**src/rtl/hamming_rx_deser.sv**
```systemverilog
// hamming_rx_deser: serial Hamming(7,4) receiver that deserialises, corrects single-bit errors
// and presents the data nibble on a valid/ready port with saturating frame statistics.
module hamming_rx_deser #(
    parameter int CNT_W = 8
) (
    input  logic             clk,
    input  logic             rst_n,
    input  logic             sin_valid,
    input  logic             sin_bit,
    input  logic             sin_start,
    output logic             out_valid,
    input  logic             out_ready,
    output logic [3:0]       out_data,
    output logic             out_corrected,
    output logic [2:0]       out_syndrome,
    input  logic             clr_stats,
    output logic [CNT_W-1:0] frame_count,
    output logic [CNT_W-1:0] corr_count,
    output logic             overflow
);
    typedef enum logic {IDLE, SHIFT} state_t;
    state_t           r_state, w_state_nx;
    logic [2:0]       r_cnt, w_cnt_nx;
    logic [6:0]       r_sr, w_sr_nx;
    logic             w_complete;
    logic [6:0]       r_dec;
    logic             r_dec_v;
    logic             r_out_valid;
    logic [3:0]       r_out_data;
    logic             r_out_corr;
    logic [2:0]       r_out_syn;
    logic [CNT_W-1:0] r_fc, r_cc;
    logic             r_ovf;
    logic [2:0]       w_syn;
    logic [6:0]       w_fix;
    logic             w_load;
    always_comb begin
        w_state_nx = r_state;
        w_cnt_nx   = r_cnt;
        w_sr_nx    = r_sr;
        w_complete = 1'b0;
        if (sin_valid) begin
            if (sin_start) begin
                w_sr_nx[0] = sin_bit;
                w_cnt_nx   = 3'd1;
                w_state_nx = SHIFT;
            end else if (r_state == SHIFT) begin
                w_sr_nx[r_cnt] = sin_bit;
                w_complete     = (r_cnt == 3'd6);
                w_state_nx     = w_complete ? IDLE : SHIFT;
                w_cnt_nx       = w_complete ? 3'd0 : r_cnt + 3'd1;
            end
        end
    end
    always_ff @(posedge clk or negedge rst_n) begin
        if (!rst_n) begin
            r_state <= IDLE;
            r_cnt   <= 3'd0;
            r_sr    <= 7'd0;
        end else begin
            r_state <= w_state_nx;
            r_cnt   <= w_cnt_nx;
            r_sr    <= w_sr_nx;
        end
    end
    // Codeword index i holds Hamming position i+1, so syndrome s flips index s-1.
    assign w_syn  = {r_dec[3] ^ r_dec[4] ^ r_dec[5] ^ r_dec[6],
                     r_dec[1] ^ r_dec[2] ^ r_dec[5] ^ r_dec[6],
                     r_dec[0] ^ r_dec[2] ^ r_dec[4] ^ r_dec[6]};
    assign w_fix  = r_dec ^ ((w_syn != 3'd0) ? (7'd1 << (w_syn - 3'd1)) : 7'd0);
    assign w_load = r_dec_v && (!r_out_valid || out_ready);
    always_ff @(posedge clk or negedge rst_n) begin
        if (!rst_n) begin
            r_dec       <= 7'd0;
            r_dec_v     <= 1'b0;
            r_out_valid <= 1'b0;
            r_out_data  <= 4'd0;
            r_out_corr  <= 1'b0;
            r_out_syn   <= 3'd0;
            r_fc        <= '0;
            r_cc        <= '0;
            r_ovf       <= 1'b0;
        end else begin
            r_dec_v <= w_complete;
            if (w_complete)
                r_dec <= w_sr_nx;
            if (w_load) begin
                r_out_valid <= 1'b1;
                r_out_data  <= {w_fix[6], w_fix[5], w_fix[4], w_fix[2]};
                r_out_corr  <= (w_syn != 3'd0);
                r_out_syn   <= w_syn;
            end else if (out_ready) begin
                r_out_valid <= 1'b0;
            end
            if (clr_stats) begin
                r_fc  <= '0;
                r_cc  <= '0;
                r_ovf <= 1'b0;
            end else if (r_dec_v) begin
                if (r_fc != '1)
                    r_fc <= r_fc + CNT_W'(1);
                if (w_syn != 3'd0 && r_cc != '1)
                    r_cc <= r_cc + CNT_W'(1);
                if (!w_load)
                    r_ovf <= 1'b1;
            end
        end
    end
    assign out_valid     = r_out_valid;
    assign out_data      = r_out_data;
    assign out_corrected = r_out_corr;
    assign out_syndrome  = r_out_syn;
    assign frame_count   = r_fc;
    assign corr_count    = r_cc;
    assign overflow      = r_ovf;
endmodule
```
**config.mk**
```make
export PLATFORM = ihp-sg13g2
export DESIGN_NAME = hamming_rx_deser
export DESIGN_NICKNAME = d
export VERILOG_FILES = /design/src/rtl/hamming_rx_deser.sv
export SDC_FILE = /design/constraint.sdc
export NUM_CORES = 1
export LEC_CHECK = 0
export ABC_AREA = 1
export BUFFER_PORTS_ARGS = -buffer_cell sg13g2_buf_2
export CORE_MARGIN = 24
export CORE_UTILIZATION = 50
export CTS_CLUSTER_SIZE = 4
export DETAILED_ROUTE_END_ITERATION = 10
export GPL_TIMING_DRIVEN = 0
export MAX_ROUTING_LAYER = Metal4
export PLACE_DENSITY = 0.8
export SETUP_SLACK_MARGIN = 0.3
export SLEW_MARGIN = 20
export SYNTH_ARGS = -nofsm -noshare
export SYNTH_HDL_FRONTEND = slang
export SYNTH_SLANG_ARGS = --single-unit
export TNS_END_PERCENT = 10
```
**constraint.sdc**
```tcl
create_clock -name clk -period 2.78 [get_ports clk]
set_input_delay 0 -clock clk [delete_from_list [all_inputs] [get_ports clk]]
set_output_delay 0 -clock clk [all_outputs]
set_load 0.005 [all_outputs]
```
== Word-level counts from Yosys, hierarchy flattened ==
Cells that the tools add are included.

* Bits in registers: 45
* Bits in latches: 0
* Bits in writable memories: 0
* ROM bits: 0
* Input port bits: 7
* Output and inout bits: 26
* Logic and storage cells: 76
* Memories kept: 0

* Add/sub/neg operators: 4
* Multipliers: 0
* Div/mod/pow operators: 0
* Order comparisons: 2
* Equality and inequality tests: 4
* Shifts and indexed selects: 1
* Mux-type cells: 28
* Bitwise gates (word level): 10
* Reductions and logical operators: 15

{| class="wikitable"
|+ Operator list
! kind !! number
|-
| $mux 8 || 6
|-
| $mux 7 || 3
|-
| $add 8x1->8 const B || 2
|-
| $ne 8x8->1 const B || 2
|-
| $mux 1 || 13
|-
| $reduce_bool 2->1 || 5
|-
| $mux 3 || 3
|-
| $xor 1x1->1 || 9
|-
| $reduce_and 2->1 || 4
|-
| $bwmux 7 || 1
|-
| $shl 1x3->7 const A || 1
|-
| $xor 7x7->7 || 1
|-
| $mux 6 || 1
|-
| $lt 3x4->1 const B || 1
|-
| $add 3x1->3 const B || 1
|-
| $demux 1 s3 || 1
|-
| $eq 3x3->1 const B || 1
|-
| $ge 3x1->1 const B || 1
|-
| $logic_and 1x1->1 || 3
|-
| $reduce_bool 3->1 || 1
|-
| $sub 3x1->3 const B || 1
|-
| $ne 2x2->1 const B || 1
|-
| $logic_not 1->1 || 1
|-
| $logic_or 1x1->1 || 1
|}

== Longest topological paths before layout ==
Gate-level depths: netlist of the first run.

* Word-level depth: 8
* Mapped depth: 12
* Gate-level depth less buffers: 12

== Worst setup path after synthesis of the first run ==
OpenSTA, ideal clock, no wires.

* Kind: reg-to-reg
* Start: register r_dec[6]
* End: register r_cc[4] (netlist: corr_count[4])
* Setup time: 119 ps
* Data arrival time: 960 ps
* Data required time: 2661 ps
* Path slack: 1700 ps
* Stages on the path, launching flop included: 10
* Path buffers: 1
* Clock period less this slack: 1080 ps
* Cells stage by stage: dfrbpq_1 xor2_1 xnor2_1 nor2_1 nand2_2 nand3_1 buf_4 nand2_2 nand2_1 nand2_1

* Cells in the longest elaborated chain, start to end: 5
* Elaborated cells on any way between the ends: 7
* Those cells by class: bitwise (3); reduce/logical (4)

{| class="wikitable"
|+ Ends and longest elaborated chain
! element !! line !! RTL
|-
| start: declaration || 26 || <nowiki>logic [6:0] r_dec;</nowiki>
|-
| start signal: assignment || 86 || <nowiki>r_dec <= w_sr_nx;</nowiki>
|-
| $xor 1x1->1, on equally long branches || 69, 67, 68 ||
|-
| $reduce_bool 3->1 * || 102 || <nowiki>if (w_syn != 3'd0 && r_cc != '1)</nowiki>
|-
| $logic_and 1x1->1 * || 102 ||
|-
| $reduce_bool 2->1 (no source line) * || -- ||
|-
| $reduce_and 2->1 (no source line) * || -- ||
|-
| end signal: assignment || 103 || <nowiki>r_cc <= r_cc + CNT_W'(1);</nowiki>
|-
| end: declaration || 32 || <nowiki>logic [CNT_W-1:0] r_fc, r_cc;</nowiki>
|}

Every way passes the cells marked *; elsewhere a longest branch is shown, timed or not.
A chain may end at the register's enable or synchronous reset.

== Final worst setup path of the first run ==
* Start: register r_state
* End: register r_dec[3]

* Cells in the longest elaborated chain, start to end: 3
* Elaborated cells on any way between the ends: 6
* Those cells by class: mux (6)

{| class="wikitable"
|+ Ends and longest elaborated chain
! element !! line !! RTL
|-
| start: declaration || 22 || <nowiki>state_t r_state, w_state_nx;</nowiki>
|-
| start signal: assignment || 61 || <nowiki>r_state <= w_state_nx;</nowiki>
|-
| $mux 1 || 47 || <nowiki>end else if (r_state == SHIFT) begin</nowiki>
|-
| $mux 1 || 43 || <nowiki>if (sin_start) begin</nowiki>
|-
| $mux 1 || 42 || <nowiki>if (sin_valid) begin</nowiki>
|-
| via w_complete || 25 || <nowiki>logic w_complete;</nowiki>
|}

The timed path passes the listed nets, and every way through them passes these cells.

==> impl_metrics.ini, run 1 <==
[outcome]
status = finished clean

[run]
cap_viol_max_count = 0

[yosys]
syn-num-nets = 257
ys_top_cells_by_area = dfrbpq_1 (54%), nand2_1 (8.0%), nor2_1 (5.9%)
synthCells = 250
synth_seq_cells = 44
synth.cell_area_um2 = 3968
yosysWarnings = 1
mapped_avg_cell_area_um2 = 15.87
synth_cell_types = 27
synth.yosys.seq_area_share_pct = 54.32
synthTopCellsByCount = dfrbpq_1 (44), nand2_1 (44), nor2_1 (32)
postSynth.topFlopCell = dfrbpq_1
yosys_top_cell_area_share_pct = 54.32
netlist.top_cell.by_area = dfrbpq_1

[sta]
hold_viol = 0
final.min_clock_period_ns = 1.280
worst_pin_slew_ns = 0.2583
setup_violations = 0
timing_max_transition_violations_final = 0
post-route-worst-setup-slack_ns = 1.500
rsz0062_at_grt = no
drv_fanout = 0
layout_worst_path_cycle_share_pct = 46.04
max_freq_mhz = 781.3
maxSlewHeadroom_pct = 89.70
timing.setup.tns_ns = 0
fin_skew_ns = 0.004278

[worst_setup_path]
crit_chain = nand2_1 > nor2_1 > inv_1 > nor2_1 > buf_2 > buf_1 > mux2_1
required_ns = 2.89
worstSetupPathType = flip-flop to flip-flop
cp_slowest_stage_delay_ns = 0.20
worst_setup_path_start_kind = flip-flop
path_max_fanout = 8
most_frequent_cell_on_the_critical_path = nor2_1
worst_path_max_delay_cell = dfrbpq_1
worst-endpoint-arrival_ns = 1.39
worst_setup_path_end_kind = flip-flop
reg2regPathDepth = 7

[clock_tree]
clock_latency_ns = 0.22
cts_tree = built
cts.root.buffer_cell = buf_4
cts.clk_slew.worst_paths_ns = 0.04
cts.sink_count = 44
clock_tree.buffer_depth = 2
postCtsSetupRepairBufs = 0
htreeDepth = 3
cts-buffers-inserted = 9

[floorplan]
die_height_um = 137.1
well_tap_count = 0
die_outline_area_um2 = 18790
initial_utilization_pct = 53.73
core.rowCount = 22
core_box_area_um2 = 7385
number_of_top_level_pins = 33
dieWidth_um = 137.1

[place]
buffer_ports.inserted = 32
hpwlAfterDp_um = 5190
routability_cong = 0.6210
place_ws_ns = 1.494

[power_and_ir_drop]
power-per-cell-area_nw_per_um2 = 314.3
max_ir_drop_vdd_uv = 2086
p_leak_uw = 0.1977

[layout]
synthesis_to_layout_area_growth_pct = 14.81
diodes = 0
finalNetCount = 315
final_layout_size_suffix_gt1_share_pct = 18.06

[route]
dr_wl_metal4_um = 51
avgRoutedWirePerCell_um = 21.44
initial_drc_count = 100
drt-pass1-iter-count = 4
vias = 1736
detail-route-antenna-nets = 0
detail_route.drc_violations = 0
drt-metal2-wl_um = 3719
wire_length_on_metal3_um = 2875
detail_route.vias_per_cell = 5.600
top_signal_layer_used = Metal4
postRouteWirelength_um = 6646

[grt]
initial_antenna_violation_count = 0
globalRouteTotalUtil_pct = 6.849
global_route_wire_length_before_repair_um = 10840
total_overflow_reported_by_the_global_router = 0
via_count_of_the_first_global_routing_pass = 1747
pin_count_of_the_biggest_net_entering_global_routing = 9

[worst_hold_path]
holdCritPathClass = input port to flip-flop
worst_hold_path.num_cells = 3
## per-layer routing
metal   up-vias  GRT usage, %
Metal3       12         7.770
Metal2      760         12.51
Metal4        0             0
Metal5        -             -
Metal1      964             -
## path summary, 6_finish.rpt
check	from	to	slack, ns
setup / recovery	r_state	r_dec[3]	1.50
hold / removal	sin_valid	r_cnt[0]	0.02
setup reg to reg	r_state	r_dec[3]	1.50
hold reg to reg	out_data[0]	out_data[0]	0.31
max in group asynchronous	rst_n	frame_count[2]	2.27
min in group asynchronous	rst_n	r_dec[5]	0.10
## critical path: cells and delay by family (launching register included)
family / cells / cell delay (ns)
flip-flops: 1 / 0.20
buffers and inverters: 3 / 0.38
multiplexers: 1 / 0.20
AND/OR/NAND/NOR: 3 / 0.39
## cell usage in the layout, fill, tap and decap left out
| cell | instances |
|---|---|
| a21o_1 | 1 |
| a21oi_1 | 15 |
| a22oi_1 | 1 |
| and2_1 | 1 |
| buf_1 | 15 |
| buf_2 | 33 |
| buf_4 | 10 |
| dfrbpq_1 | 44 |
| dlygate4sd3_1 | 4 |
| inv_1 | 29 |
| inv_2 | 1 |
| inv_4 | 1 |
| mux2_1 | 7 |
| nand2_1 | 44 |
| nand2_2 | 6 |
| nand2b_1 | 3 |
| nand2b_2 | 1 |
| nand3_1 | 14 |
| nand4_1 | 2 |
| nor2_1 | 32 |
| nor2_2 | 2 |
| nor2b_1 | 3 |
| nor2b_2 | 1 |
| nor3_1 | 8 |
| nor3_2 | 1 |
| o21ai_1 | 18 |
| xnor2_1 | 10 |
| xor2_1 | 3 |
## per-stage QoR
step	power, uW	instances	util (%)	instance area, um^2	hold WS (ns)
after floorplan	1118	250	-	3968	0.09701
after global placement	1169	282	57.67	4258	0.1795
after detailed placement	1181	293	58.75	4338	0.1833
after CTS	1441	310	61.70	4556	0.006916
after global routing	1494	310	61.70	4556	0.02728
final	1432	310	61.70	4556	0.01949
## cell families (layout without fill, tap and decap cells)
family          after synthesis  in the layout  synth area share (%)
compound gates               35             35                 8.138
xor+xnor                     13             13                 4.755
buf+inv                      33             93                 5.213
flops                        44             44                 54.32
mux                           7              7                 3.201
simple gates                118            118                 24.37
## flip-flops by register name, indices dropped and copies added (netlist names), 3 cells and up
signal,flops
out_data,4
out_syndrome,3
r_dec,7
r_cnt,3
frame_count,8
corr_count,8
r_sr,6
## cell type report
| class | count | area [um^2] |
|---|---|---|
| Buffer | 6 | 52.62 |
| Clock buffer | 9 | 130.6 |
| Inverter | 27 | 154.2 |
| Multi-Input combinational cell | 173 | 1606 |
| Fill cell | 400 | 2829 |
| Sequential cell | 44 | 2156 |
| Clock inverter | 4 | 21.77 |
| Timing Repair Buffer | 47 | 435.5 |
## report_power, final
part           internal [uW]  switching [uW]
logic                   89.7             119
clock network            123             136
registers                936            27.5
## repair_timing
action / CTS / global route
endpoints found under the hold margin: 3 / 0
hold buffers: 4 / 0
gates resized for setup: 0 / 0
endpoints found under the setup margin: 0 / 0
Power figures use the tool's default switching activity.
==> inputs of run 2 (changes only) <==
clock period = 1.2 ns   (was 2.78 ns; I/O delays follow)
==> impl_metrics.ini, run 2 (synthesis gave the netlist of run 1 again) <==
[outcome]
status = finished clean

[layout]
finish.utilization_pct = 69.26
fill_cells = 337
design_area_um2 = 5115
layout_common_cells = buf_1 (51), buf_2 (38), dfrbpq_1 (31)
layout_commonest_cell = buf_1
final_layout_size_suffix_gt1_share_pct = 32.77
synthesis_to_layout_area_growth_pct = 28.90
finalNetCount = 356
diodes = 0

[route]
vias = 1931
initial_drc_count = 173
detail_route.vias_per_cell = 5.455
avgRoutedWirePerCell_um = 22.28
postRouteWirelength_um = 7888
detail-route-antenna-nets = 0
drt-pass1-iter-count = 4
detail_route.drc_violations = 0

[worst_hold_path]
holdCritPathClass = input port to flip-flop

[grt]
total_overflow_reported_by_the_global_router = 0
initial_antenna_violation_count = 0
global_route_wire_length_before_repair_um = 11690
pin_count_of_the_biggest_net_entering_global_routing = 9
via_count_of_the_first_global_routing_pass = 1875
globalRouteTotalUtil_pct = 7.431

[place]
place_ws_ns = -0.05270
routability_cong = 0.5975
post_dp_cell_area_um2 = 4356
buffer_ports.inserted = 32
hpwlAfterDp_um = 5175

[power_and_ir_drop]
intPower_uw = 2775
reg_power_share_pct = 63.6
switchingPower_uw = 749.1
total_power_uw = 3524
combinationalPowerShare_pct = 18.2
power-per-cell-area_nw_per_um2 = 689.0
p_leak_uw = 0.1772
power_frac_clock_pct = 18.2
switching_share_pct = 21.26
max_ir_drop_vdd_uv = 4500

[worst_setup_path]
crit_chain = xnor2_1 > buf_1 > buf_1 > xnor2_1 > and2_1 > nand2_2 > xnor2_1 > a21oi_1
worst_setup_path_end_kind = flip-flop
setup.reg_to_reg.worst_slack_ns = 0.04
worst_path_max_delay_cell = dfrbpq_2
worst_setup_path_start_kind = flip-flop
most_frequent_cell_on_the_critical_path = xnor2_1
worst-endpoint-arrival_ns = 1.27
worstSetupPathType = flip-flop to flip-flop
cp_slowest_stage_delay_ns = 0.21
required_ns = 1.31
path_max_fanout = 4

[floorplan]
well_tap_count = 0
core_box_area_um2 = 7385
initial_utilization_pct = 53.73
die_outline_area_um2 = 18790
die_height_um = 137.1
dieWidth_um = 137.1
number_of_top_level_pins = 33
core.rowCount = 22

[sta]
hold_viol = 0
final.min_clock_period_ns = 1.158
timing_max_transition_violations_final = 0
max_freq_mhz = 863.6
rsz0062_at_grt = yes
setup_violations = 0
worst_pin_slew_ns = 0.2400
drv_fanout = 0
fin_skew_ns = 0.006530
timing.setup.tns_ns = 0
maxSlewHeadroom_pct = 90.43
layout_worst_path_cycle_share_pct = 96.49
post-route-worst-setup-slack_ns = 0.04207

[clock_tree]
cts_tree = built
cts-buffers-inserted = 9
cts.sink_count = 44
htreeDepth = 3
cts.clk_slew.worst_paths_ns = 0.05
clock_latency_ns = 0.23
clock_tree.buffer_depth = 2
cts.root.buffer_cell = buf_4

[run]
cap_viol_max_count = 0
run 2: what timing repair did:
action,in CTS,in global routing
gates resized for setup,20,38
endpoints found under the setup margin,38,35
cloned,0,0
hold buffers,3,0
hold endpoints to repair,2,0
setup buffers,27,14
pin swaps,11,44
run 2: per-layer routing:
metal / GRT usage, % / vias up / wire length (um)
Metal1: - / 1043 / -
Metal2: 13.90 / 862 / 4586
Metal3: 8.173 / 26 / 3165
Metal4: 0 / 0 / 135
Metal5: - / - / 0
run 2: worst paths after layout:
kind                            from       endpoint  cells past startpoint
max                         r_dec[6]    out_data[2]                      8
min                        out_ready       overflow                      4
max in group asynchronous      rst_n       r_cnt[0]                      3
max reg2reg                 r_dec[6]    out_data[2]                      8
min reg2reg                  r_sr[2]        r_sr[2]                      2
min in group asynchronous      rst_n  corr_count[3]                      2
run 2: power groups by stage:
stage,Sequential [uW],Combinational [uW],Clock [uW]
4_1_cts,2230,573,666
5_1_grt,2250,709,721
3_3_place_gp,2260,458,0
2_1_floorplan,2250,347,0
6_report,2240,642,642
3_5_place_dp,2260,484,0
run 2: critical path, delay by kind of cell (launching register included):
family                 cells  cell delay (ns)
XOR/XNOR                   3             0.39
flip-flops                 1             0.21
AO/OA/AOI/OAI              1             0.07
buffers and inverters      2             0.19
AND/OR/NAND/NOR            2             0.18
run 2: cell type report:
type	instances	area [um^2]	area share (%)
multi-input combinational	173	1751	34.23
timing repair buffer	88	780.2	15.25
buffer	6	70.76	1.383
sequential	44	2179	42.60
clock buffer	12	152.4	2.980
inverter	27	159.7	3.122
clock inverter	4	21.77	0.4257
run 2: stage by stage:
step	hold WS, ns	instances
global route	0.009534	354
finish	0.02017	354
detailed placement	0.1886	294
CTS	0.001169	340
global placement	0.1853	282
floorplan	0.09701	250
==> inputs of run 3 (changes only) <==
CTS_BUF_LIST = sg13g2_buf_8   (was default)
GPL_TIMING_DRIVEN = default   (was 0)
==> impl_metrics.ini, run 3 (synthesis gave the netlist of run 1 again) <==
[place]
hpwlAfterDp_um = 5201
routability_cong = 0.5974
buffer_ports.inserted = 32
place_ws_ns = 0.05831

[layout]
finalNetCount = 344
synthesis_to_layout_area_growth_pct = 24.78
layout_commonest_cell = buf_1
diodes = 0
layout_common_cells = buf_1 (41), nand2_1 (40), buf_2 (37)
fill_cells = 378
final_layout_size_suffix_gt1_share_pct = 25.73

[worst_hold_path]
hold_path_startpoint = clr_stats
holdCritPathClass = input port to flip-flop
hold_end = corr_count[1]
worst_hold_path.num_cells = 4

[run]
cap_viol_max_count = 0

[sta]
fin_skew_ns = 0.003865
drv_fanout = 0
max_freq_mhz = 841.0
timing_max_transition_violations_final = 0
final.min_clock_period_ns = 1.189
timing.setup.tns_ns = 0
worst_pin_slew_ns = 0.2270
hold_viol = 0
maxSlewHeadroom_pct = 90.95
rsz0062_at_grt = yes
setup_violations = 0
post-route-worst-setup-slack_ns = 0.01099
layout_worst_path_cycle_share_pct = 99.08

[power_and_ir_drop]
reg_power_share_pct = 59.2
p_leak_uw = 0.1792
switching_share_pct = 20.40
power_frac_clock_pct = 24.9
switchingPower_uw = 773.1
intPower_uw = 3017
total_power_uw = 3791
combinationalPowerShare_pct = 15.8
max_ir_drop_vdd_uv = 9830
power-per-cell-area_nw_per_um2 = 765.6

[clock_tree]
cts.sink_count = 44
cts.clk_slew.worst_paths_ns = 0.03
cts_tree = built
clock_latency_ns = 0.17
cts.root.buffer_cell = buf_8
cts-buffers-inserted = 9
htreeDepth = 3
clock_tree.buffer_depth = 2

[worst_setup_path]
reg2reg_to = frame_count[1]
worstSetupPathType = flip-flop to flip-flop
crit_buf_inv = 10
worst_setup_path_start_kind = flip-flop
reg2regPathDepth = 13
worst_setup_path_end_kind = flip-flop
setup.reg_to_reg.worst_slack_ns = 0.01
most_frequent_cell_on_the_critical_path = buf_1
required_ns = 1.26
cp_slowest_stage_delay_ns = 0.19
timing.critical_path.max_delay_family = buffers and inverters
worstReg2RegStart = frame_count[0]
crit_chain = nand2_2 > buf_1 > buf_1 > buf_1 > buf_1 > buf_1 > buf_1 > buf_1 > buf_1 > buf_1 > buf_2 > o21ai_1 > nor2_1
worst-endpoint-arrival_ns = 1.25
worst_path_max_delay_cell = dfrbpq_2
path_max_fanout = 2

[route]
top_signal_layer_used = Metal4
detail_route.vias_per_cell = 5.637
detail_route.drc_violations = 0
detail-route-antenna-nets = 0
postRouteWirelength_um = 7254
dr_wl_metal4_um = 190
initial_drc_count = 128
vias = 1928
drt-metal2-wl_um = 4084
avgRoutedWirePerCell_um = 21.21
wire_length_on_metal3_um = 2980
drt-pass1-iter-count = 4

[outcome]
status = finished clean

[floorplan]
die_outline_area_um2 = 18790
dieWidth_um = 137.1
core.rowCount = 22
well_tap_count = 0
initial_utilization_pct = 53.73
number_of_top_level_pins = 33
die_height_um = 137.1
core_box_area_um2 = 7385

[grt]
total_overflow_reported_by_the_global_router = 0
global_route_wire_length_before_repair_um = 11690
globalRouteTotalUtil_pct = 7.438
via_count_of_the_first_global_routing_pass = 1950
initial_antenna_violation_count = 0
pin_count_of_the_biggest_net_entering_global_routing = 9
[run 3: cell types whose count changed in the layout (fill, tap and decap cells not counted), moves of 2 or more]
cell	change
nand2_1	+13
buf_4	-8
inv_1	+4
dfrbpq_1	+4
buf_8	+6
dlygate4sd3_1	-2
nor2_2	-3
buf_1	-10
nand2_2	-13
a21oi_1	+3
nor2_1	+3
a21oi_2	-3
dfrbpq_2	-4
[run 3: metal layers]
| metal | GRT usage (%) | up-vias |
|---|---|---|
| Metal1 | - | 1018 |
| Metal3 | 8.026 | 45 |
| Metal5 | - | - |
| Metal4 | 0.04721 | 0 |
| Metal2 | 14.07 | 865 |
[run 3: power groups by stage]
stage	Combinational (uW)	Clock [uW]	Sequential, uW
6_report	599	946	2250
5_1_grt	672	1040	2260
4_1_cts	551	968	2240
3_5_place_dp	521	0	2260
3_3_place_gp	507	0	2250
2_1_floorplan	347	0	2250
[run 3: final cells by class]
cell class | instances | area (um^2) | share of cell area, %
clock buffer | 9 | 212.3 | 4.287
clock inverter | 7 | 38.10 | 0.7695
inverter | 27 | 157.9 | 3.188
multi-input combinational | 173 | 1669 | 33.71
sequential | 44 | 2172 | 43.86
timing repair buffer | 82 | 702.2 | 14.18
[run 3: what timing repair did]
item,CTS,global route
hold buffers,1,0
setup buffers,21,4
pin swaps,9,26
endpoints found under the setup margin,34,39
hold endpoints to repair,1,0
gates resized for setup,2,26
[run 3: worst max path at each step]
stage	slack [ns]	cells after the start	from	end
after CTS	0.07	8	r_dec[4]	corr_count[5]
after detailed placement	0.06	12	frame_count[0]	frame_count[5]
after global placement	0.1	12	frame_count[0]	frame_count[5]
final	0.01	13	frame_count[0]	frame_count[1]
after global routing	-0.05	8	r_dec[2]	corr_count[3]
after floorplan	0.16	9	r_dec[6]	corr_count[1]
[run 3: worst min-delay path, cell delays in order]
cell and delay (ns):
buf_2 0.07, nor3_1 0.04, nand2_1 0.04, nand2_1 0.04
[run 3: through the flow]
step	std cells	utilization, %	hold slack [ns]	instance area, um^2
after global routing	342	67.05	0.05998	4952
after floorplan	250	-	0.09701	3979
final	342	67.05	0.05532	4952
after detailed placement	300	59.61	0.1837	4402
after global placement	300	59.61	0.1795	4402
after CTS	338	65.33	0.04045	4824
